==> config.mk <==
export PLATFORM = ihp-sg13g2
export DESIGN_NAME = au_multicycle
export DESIGN_NICKNAME = d
export VERILOG_FILES = /design/src/rtl/au_pkg.sv /design/src/rtl/au_iter_muldiv.sv /design/src/rtl/au_multicycle.sv
export SDC_FILE = /design/constraint.sdc
export NUM_CORES = 1
export LEC_CHECK = 0
export BUFFER_PORTS_ARGS = -buffer_cell sg13g2_buf_2
export CORE_MARGIN = 20
export CORE_UTILIZATION = 42
export DETAILED_ROUTE_END_ITERATION = 16
export MAX_ROUTING_LAYER = Metal4
export PLACE_DENSITY_LB_ADDON = 0.12
export SETUP_SLACK_MARGIN = 0.5
export SLEW_MARGIN = 10
export SYNTH_ARGS = -nofsm -noshare
export SYNTH_HDL_FRONTEND = slang
export SYNTH_SLANG_ARGS = --single-unit
==> constraint.sdc <==
create_clock -name clk -period 1.2 [get_ports clk]
set_input_delay 0.06 -clock clk [delete_from_list [all_inputs] [get_ports clk]]
set_output_delay 0.06 -clock clk [all_outputs]
set_load 0.005 [all_outputs]
==> src/rtl/au_pkg.sv <==
// au_pkg: shared opcode/state encodings and default widths for the multi-cycle arithmetic unit.
package au_pkg;
    localparam int DEF_W     = 2;
    localparam int DEF_ITERS = DEF_W;

    typedef enum logic [1:0] {
        OP_ADD = 2'b00,
        OP_SUB = 2'b01,
        OP_MUL = 2'b10,
        OP_DIV = 2'b11
    } op_t;

    typedef enum logic [1:0] {
        ST_LOAD,
        ST_EXEC,
        ST_DONE
    } st_t;
endpackage

==> src/rtl/au_iter_muldiv.sv <==
// au_iter_muldiv: one-bit-per-step shift-add multiplier and restoring divider.
// Outputs show the value the current step produces, so the caller can capture the final bit on the same edge.
module au_iter_muldiv #(
    parameter int W = 2
) (
    input  logic           clk,
    input  logic           reset,
    input  logic           load,
    input  logic           step,
    input  logic           is_div,
    input  logic [W-1:0]   a,
    input  logic [W-1:0]   b,
    output logic [2*W-1:0] product,
    output logic [W-1:0]   quotient,
    output logic [W-1:0]   remainder,
    output logic           div0
);
    logic [2*W-1:0] acc, mcand;
    logic [W-1:0]   mplier, rem, quo, dvd, dvs;
    logic [W:0]     trial, trial_sub;
    logic           fits;

    always_comb begin
        product   = acc + (mplier[0] ? mcand : '0);
        trial     = {rem, dvd[W-1]};
        fits      = trial >= {1'b0, dvs};
        trial_sub = fits ? trial - {1'b0, dvs} : trial;
        remainder = trial_sub[W-1:0];
        quotient  = {quo[W-2:0], fits};
        div0      = dvs == '0;
    end

    always_ff @(posedge clk or negedge reset) begin
        if (!reset) begin
            acc    <= '0;
            mcand  <= '0;
            mplier <= '0;
            rem    <= '0;
            quo    <= '0;
            dvd    <= '0;
            dvs    <= '0;
        end else if (load) begin
            acc    <= '0;
            mcand  <= {{W{1'b0}}, a};
            mplier <= b;
            rem    <= '0;
            quo    <= '0;
            dvd    <= a;
            dvs    <= b;
        end else if (step && !is_div) begin
            acc    <= product;
            mcand  <= mcand << 1;
            mplier <= mplier >> 1;
        end else if (step) begin
            rem    <= remainder;
            quo    <= quotient;
            dvd    <= dvd << 1;
        end
    end
endmodule

==> src/rtl/au_multicycle.sv <==
// au_multicycle: free-running 4-cycle arithmetic unit (ADD/SUB/MUL/DIV) with registered result and done strobe.
module au_multicycle
    import au_pkg::*;
#(
    parameter int W     = DEF_W,
    parameter int ITERS = DEF_ITERS
) (
    input  logic           clk,
    input  logic           reset,
    input  logic [W-1:0]   a,
    input  logic [W-1:0]   b,
    input  logic [1:0]     ctrl,
    output logic [2*W-1:0] y,
    output logic           c,
    output logic           done
);
    localparam int CW = (ITERS > 1) ? $clog2(ITERS) : 1;

    st_t            state, state_n;
    op_t            op;
    logic [CW-1:0]  cnt;
    logic [W-1:0]   ar, br, quotient, remainder;
    logic [W:0]     as_r;
    logic [2*W-1:0] product, y_n;
    logic           last, c_n, div0;

    au_iter_muldiv #(.W(W)) u_muldiv (
        .clk      (clk),
        .reset    (reset),
        .load     (state == ST_LOAD),
        .step     (state == ST_EXEC),
        .is_div   (op == OP_DIV),
        .a        (a),
        .b        (b),
        .product  (product),
        .quotient (quotient),
        .remainder(remainder),
        .div0     (div0)
    );

    // Top bit of as_r is the ADD carry or the SUB borrow.
    always_comb begin
        last    = cnt == CW'(ITERS - 1);
        state_n = (state == ST_LOAD) ? ST_EXEC :
                  (state == ST_EXEC) ? (last ? ST_DONE : ST_EXEC) : ST_LOAD;
        y_n     = (op == OP_ADD) ? {{(W-1){1'b0}}, as_r} :
                  (op == OP_SUB) ? {{W{1'b0}}, as_r[W-1:0]} :
                  (op == OP_MUL) ? product :
                  div0 ? '1 : {remainder, quotient};
        c_n     = (op == OP_ADD || op == OP_SUB) ? as_r[W] : (op == OP_DIV) && div0;
    end

    always_ff @(posedge clk or negedge reset) begin
        if (!reset) begin
            state <= ST_LOAD;
            cnt   <= '0;
            op    <= OP_ADD;
            ar    <= '0;
            br    <= '0;
            as_r  <= '0;
            y     <= '0;
            c     <= 1'b0;
            done  <= 1'b0;
        end else begin
            state <= state_n;
            cnt   <= (state == ST_EXEC && !last) ? cnt + CW'(1) : '0;
            done  <= state == ST_EXEC && last;
            if (state == ST_LOAD) begin
                ar <= a;
                br <= b;
                op <= op_t'(ctrl);
            end
            if (state == ST_EXEC && cnt == '0)
                as_r <= (op == OP_SUB) ? {1'b0, ar} - {1'b0, br} : {1'b0, ar} + {1'b0, br};
            if (state == ST_EXEC && last) begin
                y <= y_n;
                c <= c_n;
            end
        end
    end
endmodule

==> results of run 1 <==
## how the worst max path moves through the flow
stage,startpoint,to,cells after the start
after floorplan,op[0]$_DFFE_PN0P_,as_r[2]$_DFFE_PN0P_,6
after global placement,u_muldiv.rem[0]$_DFFE_PN0P_,y[3]$_DFFE_PN0P_,5
after detailed placement,u_muldiv.rem[0]$_DFFE_PN0P_,y[3]$_DFFE_PN0P_,5
after CTS,u_muldiv.acc[0]$_DFFE_PN0P_,y[2]$_DFFE_PN0P_,5
after global routing,u_muldiv.acc[0]$_DFFE_PN0P_,y[2]$_DFFE_PN0P_,5
final,u_muldiv.mcand[0]$_DFFE_PN0P_,u_muldiv.acc[3]$_DFFE_PN0P_,6
## cell type report
class | count | share of cell area, %
inverter | 19 | 2.674
timing repair buffer | 68 | 14.82
multi-input combinational | 154 | 39.85
clock buffer | 15 | 4.209
sequential | 32 | 38.45
## cell families (layout without fill, tap and decap cells)
group	Yosys count	in the layout	synth area share, %
muxes	8	8	4.329
buffers and inverters	27	102	6.711
DFF	32	32	46.76
xor gates and xnor gates	8	8	3.464
AOI/OAI and AO/OA	53	53	15.68
and+or+nand+nor	85	85	23.05
## where the power goes
part	total [mW]	internal [mW]	switching, mW
registers	1.55	1.51	0.0355
logic	0.245	0.116	0.129
clock network	0.597	0.330	0.267
total	2.39	1.96	0.432
## state kept, by name, indices dropped and copies added, names as in the netlist
| signal | flops |
|---|---|
| u_muldiv.mcand | 4 |
| c | 1 |
| op | 2 |
| ar | 2 |
| done | 1 |
| cnt | 1 |
| u_muldiv.dvd | 2 |
| u_muldiv.rem | 2 |
| u_muldiv.dvs | 2 |
| state | 1 |
| u_muldiv.acc | 4 |
| u_muldiv.quo | 1 |
| as_r | 3 |
| y | 4 |
| u_muldiv.mplier | 2 |
## cells in the mapped netlist, types with 2 or more instances
cell type,number,area share (%)
dfrbpq_1,32,47
o21ai_1,27,7.3
nand2_1,22,4.8
inv_1,18,2.9
nor2_1,14,3.0
a21oi_1,11,3.0
a22oi_1,9,2.9
mux2_1,8,4.3
nand3_1,8,2.2
xnor2_1,7,3.0
and2_1,6,1.6
and3_1,5,1.9
nand2b_1,5,1.4
nor3_1,5,1.4
a221oi_1,4,1.7
nand3b_1,4,1.5
nand4_1,4,1.3
nor2b_1,4,1.1
buf_2,3,0.81
buf_8,3,2.1
a21o_1,2,0.76
nor4_1,2,0.65
## what timing repair did
action / in CTS / in global routing
resized for setup: 29 / 2
pin swaps: 20 / 12
endpoints found under the setup margin: 29 / 32
hold buffers: 0 / 1
setup buffers: 30 / 10
endpoints found under the hold margin: 0 / 1
## routing by layer
metal,up-vias,GRT usage (%),routed length [um]
Metal5,-,-,0
Metal4,0,0.05705,159
Metal3,32,9.790,3113
Metal2,797,14.92,3615
Metal1,909,-,-
## worst max-delay path, stage by stage, from the launching register on
cell      delay (ps)
dfrbpq_2         210
and3_1           140
buf_1             90
nor3_1            50
a221oi_1         200
nand3_1          110
a22oi_1           90
==> flow_summary_export.csv, run 1 <==
group,metric,value,unit
final_layout,fill_cells,435,
cts,clk_latency,230,ps
sta,max_freq,999.5,MHz
hold_path,hold_depth,3,
pwr,powerDensity,578.0,nW/um^2
critical_path,r2r-end,"u_muldiv.acc[3]$_DFFE_PN0P_",
sta,finalHoldWorstSlack,21.07,ps
routing,wl_per_cell,23.92,um
logic_synthesis,ys.flop_type,"dfrbpq_1",
final_layout,syn_to_final_growth,23.43,%
final_layout,multi_input_area,1649,um^2
grt,track_usage,8.395,%
floorplan,floorplan.rows,22,
routing,detail_route.first_pass.iterations,4,
placement,dp_hpwl,4.840,mm
critical_path,rrSetupSlack,200,ps
pwr,fin_total_pwr,2.392,mW
grt,globalRouteOverflowTotal,0,
cts,h-tree-depth,3,
sta,layout_setup_ws,199.5,ps
sta,drv_fanout,0,
final_layout,drive_above_1_share,27.08,%
logic_synthesis,syn_inst,213,
placement,place_ws,176.6,ps
hold_path,hold_end,"ar[0]$_DFFE_PN0P_",
critical_path,worstSetupPathType,"reg2reg",
routing,vias,1738,
logic_synthesis,ys_types,32,
critical_path,critPathMaxFanout,5,
sta,setup_tns,0,ps
final_layout,final_cell_mix,"44 x buf_1, 27 x o21ai_1, 25 x buf_2, 19 x dfrbpq_1, 16 x nand2_1",
floorplan,initial_core_util,45.41,%
grt,antenna_found_initial,0,
final_layout,fin_nets,292,
routing,routed_wl,6.888,mm
critical_path,r2r_cells,6,
pwr,p_leak,222.6,nW
sta,min_period_over_period,83.38,%
cts,cts_buffer_depth,2,
critical_path,critPathArrivalTime,1100,ps
floorplan,die_w,129.4,um
floorplan,fp.dieH,129.4,um
placement,io_buffers,13,
floorplan,ios,14,
sta,grt_setup_unrepaired,"yes",
grt,first_global_vias,1758,
critical_path,startpoint_type,"flip-flop",
logic_synthesis,ys_warn_count,1,
floorplan,core_area,7385,um^2
placement,place_congestion,0.5986,
hold_path,worstHoldStart,"a[0]",
final_layout,final_common_cell,"buf_1",
critical_path,crit_required,1300,ps
routing,drtIter0Drc,114,
cts,cts-buffers-inserted,9,
cts,path_clk_slew,40,ps
cts,clock-sinks,32,
cts,clockRootBuffer,"buf_4",
logic_synthesis,yosysSeqAreaShare,46.76,%
sta,fin_skew,5.862,ps
cts,cts_tree,"done",
status,status,"complete, no violations",
logic_synthesis,synthesis.area,3353,um^2
sta,maxSlewViolCount,0,
routing,drtAntennaViolNets,0,
floorplan,taps,0,
hold_path,worst_hold_path_type,"in2reg",
routing,drt-vias-per-instance,6.035,
placement,placed_cells_incl_taps,232,
sta,period_needed,1001,ps
final_layout,ff_latch_area,1591,um^2
sta,setup_viol,0,
final_layout,fin_util,56.04,%
final_layout,design_area,4139,um^2
critical_path,rr_startpoint,"u_muldiv.mcand[0]$_DFFE_PN0P_",
routing,drc_errors,0,
grt,grt_pass1_wl,10.86,mm
critical_path,cp-end-kind,"flip-flop",
logic_synthesis,ys_ff_latch,32,
logic_synthesis,synth_area_per_cell,15.74,um^2
final_layout,n_antenna_cell,0,
final_layout,fin_cells,288,
grt,grt_max_degree,9,
sta,maxSlewHeadroom,91.21,%
sta,worst_slew_pin_slew,220.3,ps
pwr,ir_worst_vdd,5.708,mV
flow_run,maxCapViolCount,0,
floorplan,die_area,16730,um^2
logic_synthesis,syn_nets,221,
placement,placedInstanceArea,3511,um^2
sta,finalHoldViolCount,0,
Power figures use the tool's default switching activity.
==> run 2: changes to the inputs <==
==> constraint.sdc (replaced) <==
create_clock -name clk -period 0.9 [get_ports clk]
set_input_delay 0.045 -clock clk [delete_from_list [all_inputs] [get_ports clk]]
set_output_delay 0.045 -clock clk [all_outputs]
set_load 0.005 [all_outputs]
==> flow_summary_export.csv, run 2 (same netlist as run 1, synthesis figures left out) <==
group,metric,value,unit
critical_path,crit_family,"compound AO/OA/AOI/OAI gates",
grt,first_global_vias,1936,
final_layout,syn_to_final_growth,35.98,%
critical_path,startpoint_type,"flip-flop",
sta,layout_setup_ws,-93.24,ps
routing,vias,1882,
cts,h-tree-depth,3,
sta,worst_slew_pin_slew,204.1,ps
floorplan,taps,0,
floorplan,floorplan.rows,22,
final_layout,fin_nets,321,
pwr,powerDensity,712.3,nW/um^2
grt,globalRouteOverflowTotal,0,
routing,drtIter0Drc,134,
critical_path,cp-end-kind,"flip-flop",
sta,fin_skew,6.567,ps
sta,period_needed,993.2,ps
sta,drv_fanout,0,
sta,setup_viol,24,
routing,drt-vias-per-instance,5.918,
cts,cts-buffers-inserted,9,
critical_path,slowest_delay,200,ps
placement,dp_hpwl,5.313,mm
final_layout,final_cell_mix,"63 x buf_1, 27 x o21ai_1, 27 x buf_2, 18 x dfrbpq_1, 17 x inv_1",
grt,grt_max_degree,9,
pwr,ir_worst_vdd,8.228,mV
cts,cts_buffer_depth,2,
routing,drtAntennaViolNets,0,
grt,antenna_found_initial,0,
critical_path,worstSetupPathType,"reg2reg",
routing,metal4_length,252,um
final_layout,n_antenna_cell,0,
flow_run,maxCapViolCount,0,
grt,grt_pass1_wl,11.45,mm
placement,io_buffers,13,
placement,place_congestion,0.5939,
critical_path,crit_required,980,ps
routing,detail_route.first_pass.iterations,4,
routing,wl_metal3,3.207,mm
routing,wl_metal2,3.800,mm
final_layout,top_regs,"u_muldiv.acc (4), u_muldiv.mcand (4), y (4)",
placement,place_ws,-96.42,ps
sta,maxSlewViolCount,0,
sta,finalHoldViolCount,0,
cts,clock-sinks,32,
critical_path,critPathMaxFanout,5,
floorplan,die_w,129.4,um
cts,path_clk_slew,40,ps
floorplan,core_area,7385,um^2
floorplan,fp.dieH,129.4,um
status,violations,"negative setup slack",
cts,cts_tree,"done",
sta,min_period_over_period,110.4,%
critical_path,cp.buffers_inverters,2,
critical_path,path_cells,"and3_1, buf_1, buf_1, a221oi_1, nand3_1, a22oi_1",
final_layout,fin_util,61.74,%
grt,track_usage,8.698,%
routing,routed_wl,7.259,mm
floorplan,initial_core_util,45.41,%
sta,max_freq,1007,MHz
status,status,"finished, violations left",
critical_path,cp_slowest_cell,"dfrbpq_2",
sta,maxSlewHeadroom,91.86,%
floorplan,die_area,16730,um^2
hold_path,worst_hold_path_type,"in2reg",
routing,drc_errors,0,
final_layout,final_common_cell,"buf_1",
sta,grt_setup_unrepaired,"yes",
routing,wl_per_cell,22.83,um
cts,clk_latency,220,ps
final_layout,drive_above_1_share,28.93,%
cts,clockRootBuffer,"buf_4",
critical_path,crit_top_cell,"buf_1",
floorplan,ios,14,
critical_path,critPathArrivalTime,1080,ps
pwr,p_leak,209.4,nW
-- run 2: cell types whose count changed in the layout (fill, tap and decap cells not counted), moves of 2 or more --
| cell | delta |
|---|---|
| buf_1 | +19 |
| buf_16 | +2 |
| buf_2 | +2 |
| buf_8 | +7 |
| inv_1 | +2 |
| inv_2 | -3 |
| nand2_1 | -2 |
| nand2_2 | +2 |
| nor2_1 | -2 |
| nor2_2 | +2 |
-- run 2: where the power goes --
part | internal (mW) | total (mW) | switching [mW]
clock | 0.453 | 0.815 | 0.362
sequential | 2.02 | 2.07 | 0.0477
combinational | 0.181 | 0.365 | 0.184
total | 2.65 | 3.25 | 0.594
-- run 2: tightest hold or removal path, stage by stage --
cell and delay, ps:
buf_2 70, nand2_2 30, o21ai_1 40
-- run 2: area by class of cell --
class | instances | area (um^2)
clock buffers | 16 | 181.4
fillers | 385 | 2825
inverters | 19 | 117.9
multi-input cells | 154 | 1651
flip-flops and latches | 32 | 1593
repair buffers | 97 | 1016
-- run 2: routing by layer --
metal | global-route usage, % | up-vias | share of wire (%)
Metal1 | - | 971 | -
Metal2 | 15.37 | 871 | 52
Metal3 | 10.23 | 40 | 44
Metal4 | 0.02852 | 0 | 3.5
Metal5 | - | - | 0
-- run 2: per-stage QoR --
stage                     cells  area, um^2  hold slack (ps)  TNS (ps)  total power, mW
final                       318        4560            3.534    -963.1            3.248
after global routing        318        4560           -3.834     -2297            3.384
after CTS                   306        4369           -6.357    -467.7            3.235
after detailed placement    275        3868            221.4    -411.1            2.396
after global placement      275        3868            233.4    -105.6            2.381
after floorplan             213        3467            137.7    -57.53            2.264
-- run 2: final timing paths --
path | start | end | slack [ps] | cells past startpoint
setup / recovery | u_muldiv.mcand[0]$_DFFE_PN0P_ | u_muldiv.acc[3]$_DFFE_PN0P_ | -90 | 6
hold / removal | ctrl[1] | op[1]$_DFFE_PN0P_ | 4 | 3
setup reg to reg | u_muldiv.mcand[0]$_DFFE_PN0P_ | u_muldiv.acc[3]$_DFFE_PN0P_ | -90 | 6
hold reg to reg | u_muldiv.quo[0]$_DFFE_PN0P_ | u_muldiv.quo[0]$_DFFE_PN0P_ | 310 | 2
max in group asynchronous | reset | as_r[0]$_DFFE_PN0P_ | 590 | 2
min in group asynchronous | reset | u_muldiv.mcand[2]$_DFFE_PN0P_ | 90 | 1
-- run 2: timing repair --
action                                  in CTS  in global routing
endpoints found under the setup margin      38                 38
endpoints found under the hold margin        2                  4
pin swaps                                   18                 16
setup buffers                               15                 12
resized for setup                           34                 13
==> run 3: changes to the inputs <==
--- a/config.mk
+++ b/config.mk
@@ -8,6 +8,7 @@
 export BUFFER_PORTS_ARGS = -buffer_cell sg13g2_buf_2
 export CORE_MARGIN = 20
 export CORE_UTILIZATION = 42
+export CTS_BUF_LIST = sg13g2_buf_4 sg13g2_buf_8
 export DETAILED_ROUTE_END_ITERATION = 16
 export MAX_ROUTING_LAYER = Metal4
 export PLACE_DENSITY_LB_ADDON = 0.12
==> flow_summary_export.csv, run 3 (same netlist as run 1, synthesis figures left out) <==
group,metric,value,unit
placement,place_congestion,0.5939,
grt,antenna_found_initial,0,
routing,vias,1926,
final_layout,fin_cells,317,
placement,dp_hpwl,5.313,mm
placement,placedInstanceArea,3868,um^2
grt,grt_pass1_wl,11.33,mm
critical_path,slowest_delay,210,ps
floorplan,floorplan.rows,22,
flow_run,maxCapViolCount,0,
sta,max_freq,997.3,MHz
sta,setup_tns,-614.4,ps
sta,min_period_over_period,111.4,%
routing,metal4_length,349,um
cts,h-tree-depth,3,
floorplan,fp.dieH,129.4,um
routing,drc_errors,0,
placement,io_buffers,13,
sta,maxSlewHeadroom,92.33,%
routing,detail_route.first_pass.iterations,4,
grt,first_global_vias,1917,
grt,track_usage,8.542,%
cts,cts-buffers-inserted,9,
pwr,ir_worst_vdd,5.783,mV
sta,fin_skew,6.212,ps
cts,clockRootBuffer,"buf_4",
final_layout,n_antenna_cell,0,
critical_path,worstSetupPathType,"reg2reg",
routing,drt-vias-per-instance,6.076,
sta,layout_setup_ws,-102.7,ps
cts,cts_tree,"done",
pwr,p_leak,210.5,nW
hold_path,worst_hold_path_type,"in2reg",
final_layout,fin_util,61.47,%
sta,drv_fanout,0,
critical_path,startpoint_type,"flip-flop",
final_layout,final_common_cell,"buf_1",
grt,globalRouteOverflowTotal,0,
cts,cts_buffer_depth,2,
final_layout,top_regs,"u_muldiv.acc (4), u_muldiv.mcand (4), y (4)",
critical_path,crit_top_cell,"o21ai_1",
status,status,"finished, violations left",
floorplan,taps,0,
sta,setup_viol,10,
final_layout,final_cell_mix,"54 x buf_1, 28 x buf_2, 27 x o21ai_1, 24 x inv_1, 18 x dfrbpq_1",
status,violations,"negative setup slack",
sta,period_needed,1003,ps
critical_path,crit_required,980,ps
routing,top_layer,"Metal4",
routing,drtAntennaViolNets,0,
critical_path,critPathMaxFanout,5,
critical_path,cp-end-kind,"flip-flop",
placement,placed_cells_incl_taps,275,
floorplan,die_area,16730,um^2
cts,clock-sinks,32,
placement,place_ws,-96.42,ps
floorplan,ios,14,
critical_path,cp_slowest_cell,"dfrbpq_2",
routing,wl_metal2,3.726,mm
final_layout,syn_to_final_growth,35.39,%
critical_path,critPathArrivalTime,1090,ps
pwr,powerDensity,708.9,nW/um^2
final_layout,drive_above_1_share,31.23,%
floorplan,core_area,7385,um^2
cts,clk_latency,220,ps
floorplan,die_w,129.4,um
routing,drtIter0Drc,148,
routing,wl_metal3,3.170,mm
sta,worst_slew_pin_slew,192.3,ps
grt,grt_max_degree,9,
final_layout,fin_nets,320,
sta,finalHoldViolCount,0,
routing,routed_wl,7.246,mm
critical_path,path_cells,"buf_1, buf_8, nand2_2, xnor2_1, and3_1, o21ai_1, o21ai_1",
sta,maxSlewViolCount,0,
routing,wl_per_cell,22.86,um
floorplan,initial_core_util,45.41,%
final_layout,design_area,4540,um^2
cts,path_clk_slew,40,ps
sta,grt_setup_unrepaired,"yes",
[run 3: area by class of cell]
type | instances | area [um^2]
clock buffers | 9 | 130.6
clock inverters | 7 | 38.10
repair buffers | 96 | 988.8
fillers | 384 | 2845
multi-input cells | 154 | 1678
flip-flops and latches | 32 | 1593
inverters | 19 | 110.7
[run 3: path summary, 6_finish.rpt]
check                                                   start                     endpoint  slack (ps)  depth (start not counted)
worst max-delay path            u_muldiv.mcand[0]$_DFFE_PN0P_  u_muldiv.acc[1]$_DFFE_PN0P_        -100                          7
worst min-delay path                                  ctrl[1]            op[1]$_DFFE_PN0P_           2                          3
worst max register to register  u_muldiv.mcand[0]$_DFFE_PN0P_  u_muldiv.acc[1]$_DFFE_PN0P_        -100                          7
worst min register to register    u_muldiv.quo[0]$_DFFE_PN0P_  u_muldiv.quo[0]$_DFFE_PN0P_         300                          2
max in group asynchronous                               reset          as_r[0]$_DFFE_PN0P_         600                          2
min in group asynchronous                               reset             y[0]$_DFFE_PN0P_          80                          1
[run 3: worst max-delay path, delay by kind of cell (launching register included)]
family	cells	cell delay, ps
buffers and inverters	2	180
AOI/OAI and AO/OA	2	150
DFF	1	210
xor gates and xnor gates	1	120
and+or+nand+nor	2	220
[run 3: report_power, final]
part	switching, mW	internal (mW)
combinational	0.191	0.196
clock	0.374	0.389
sequential	0.0486	2.02
total	0.613	2.60
[run 3: through the flow]
stage                     power [mW]  hold slack (ps)
after floorplan                2.264            137.7
after global placement         2.381            233.4
after detailed placement       2.396            221.4
after CTS                      3.180           -7.001
after global routing           3.342           -2.096
final                          3.218            1.830
[run 3: timing repair]
| item | 4_1_cts | 5_1_grt |
|---|---|---|
| endpoints found under the setup margin | 38 | 38 |
| setup buffers | 14 | 12 |
| gates resized for setup | 35 | 18 |
| gates cloned | 0 | 0 |
| hold endpoints to repair | 2 | 2 |
| pin swaps | 21 | 22 |
[run 3: layer usage]
metal   vias to the layer above  global-route usage [%]
Metal1                      971                       -
Metal2                      884                   15.49
Metal3                       71                   9.768
Metal4                        0                       0
Metal5                        -                       -
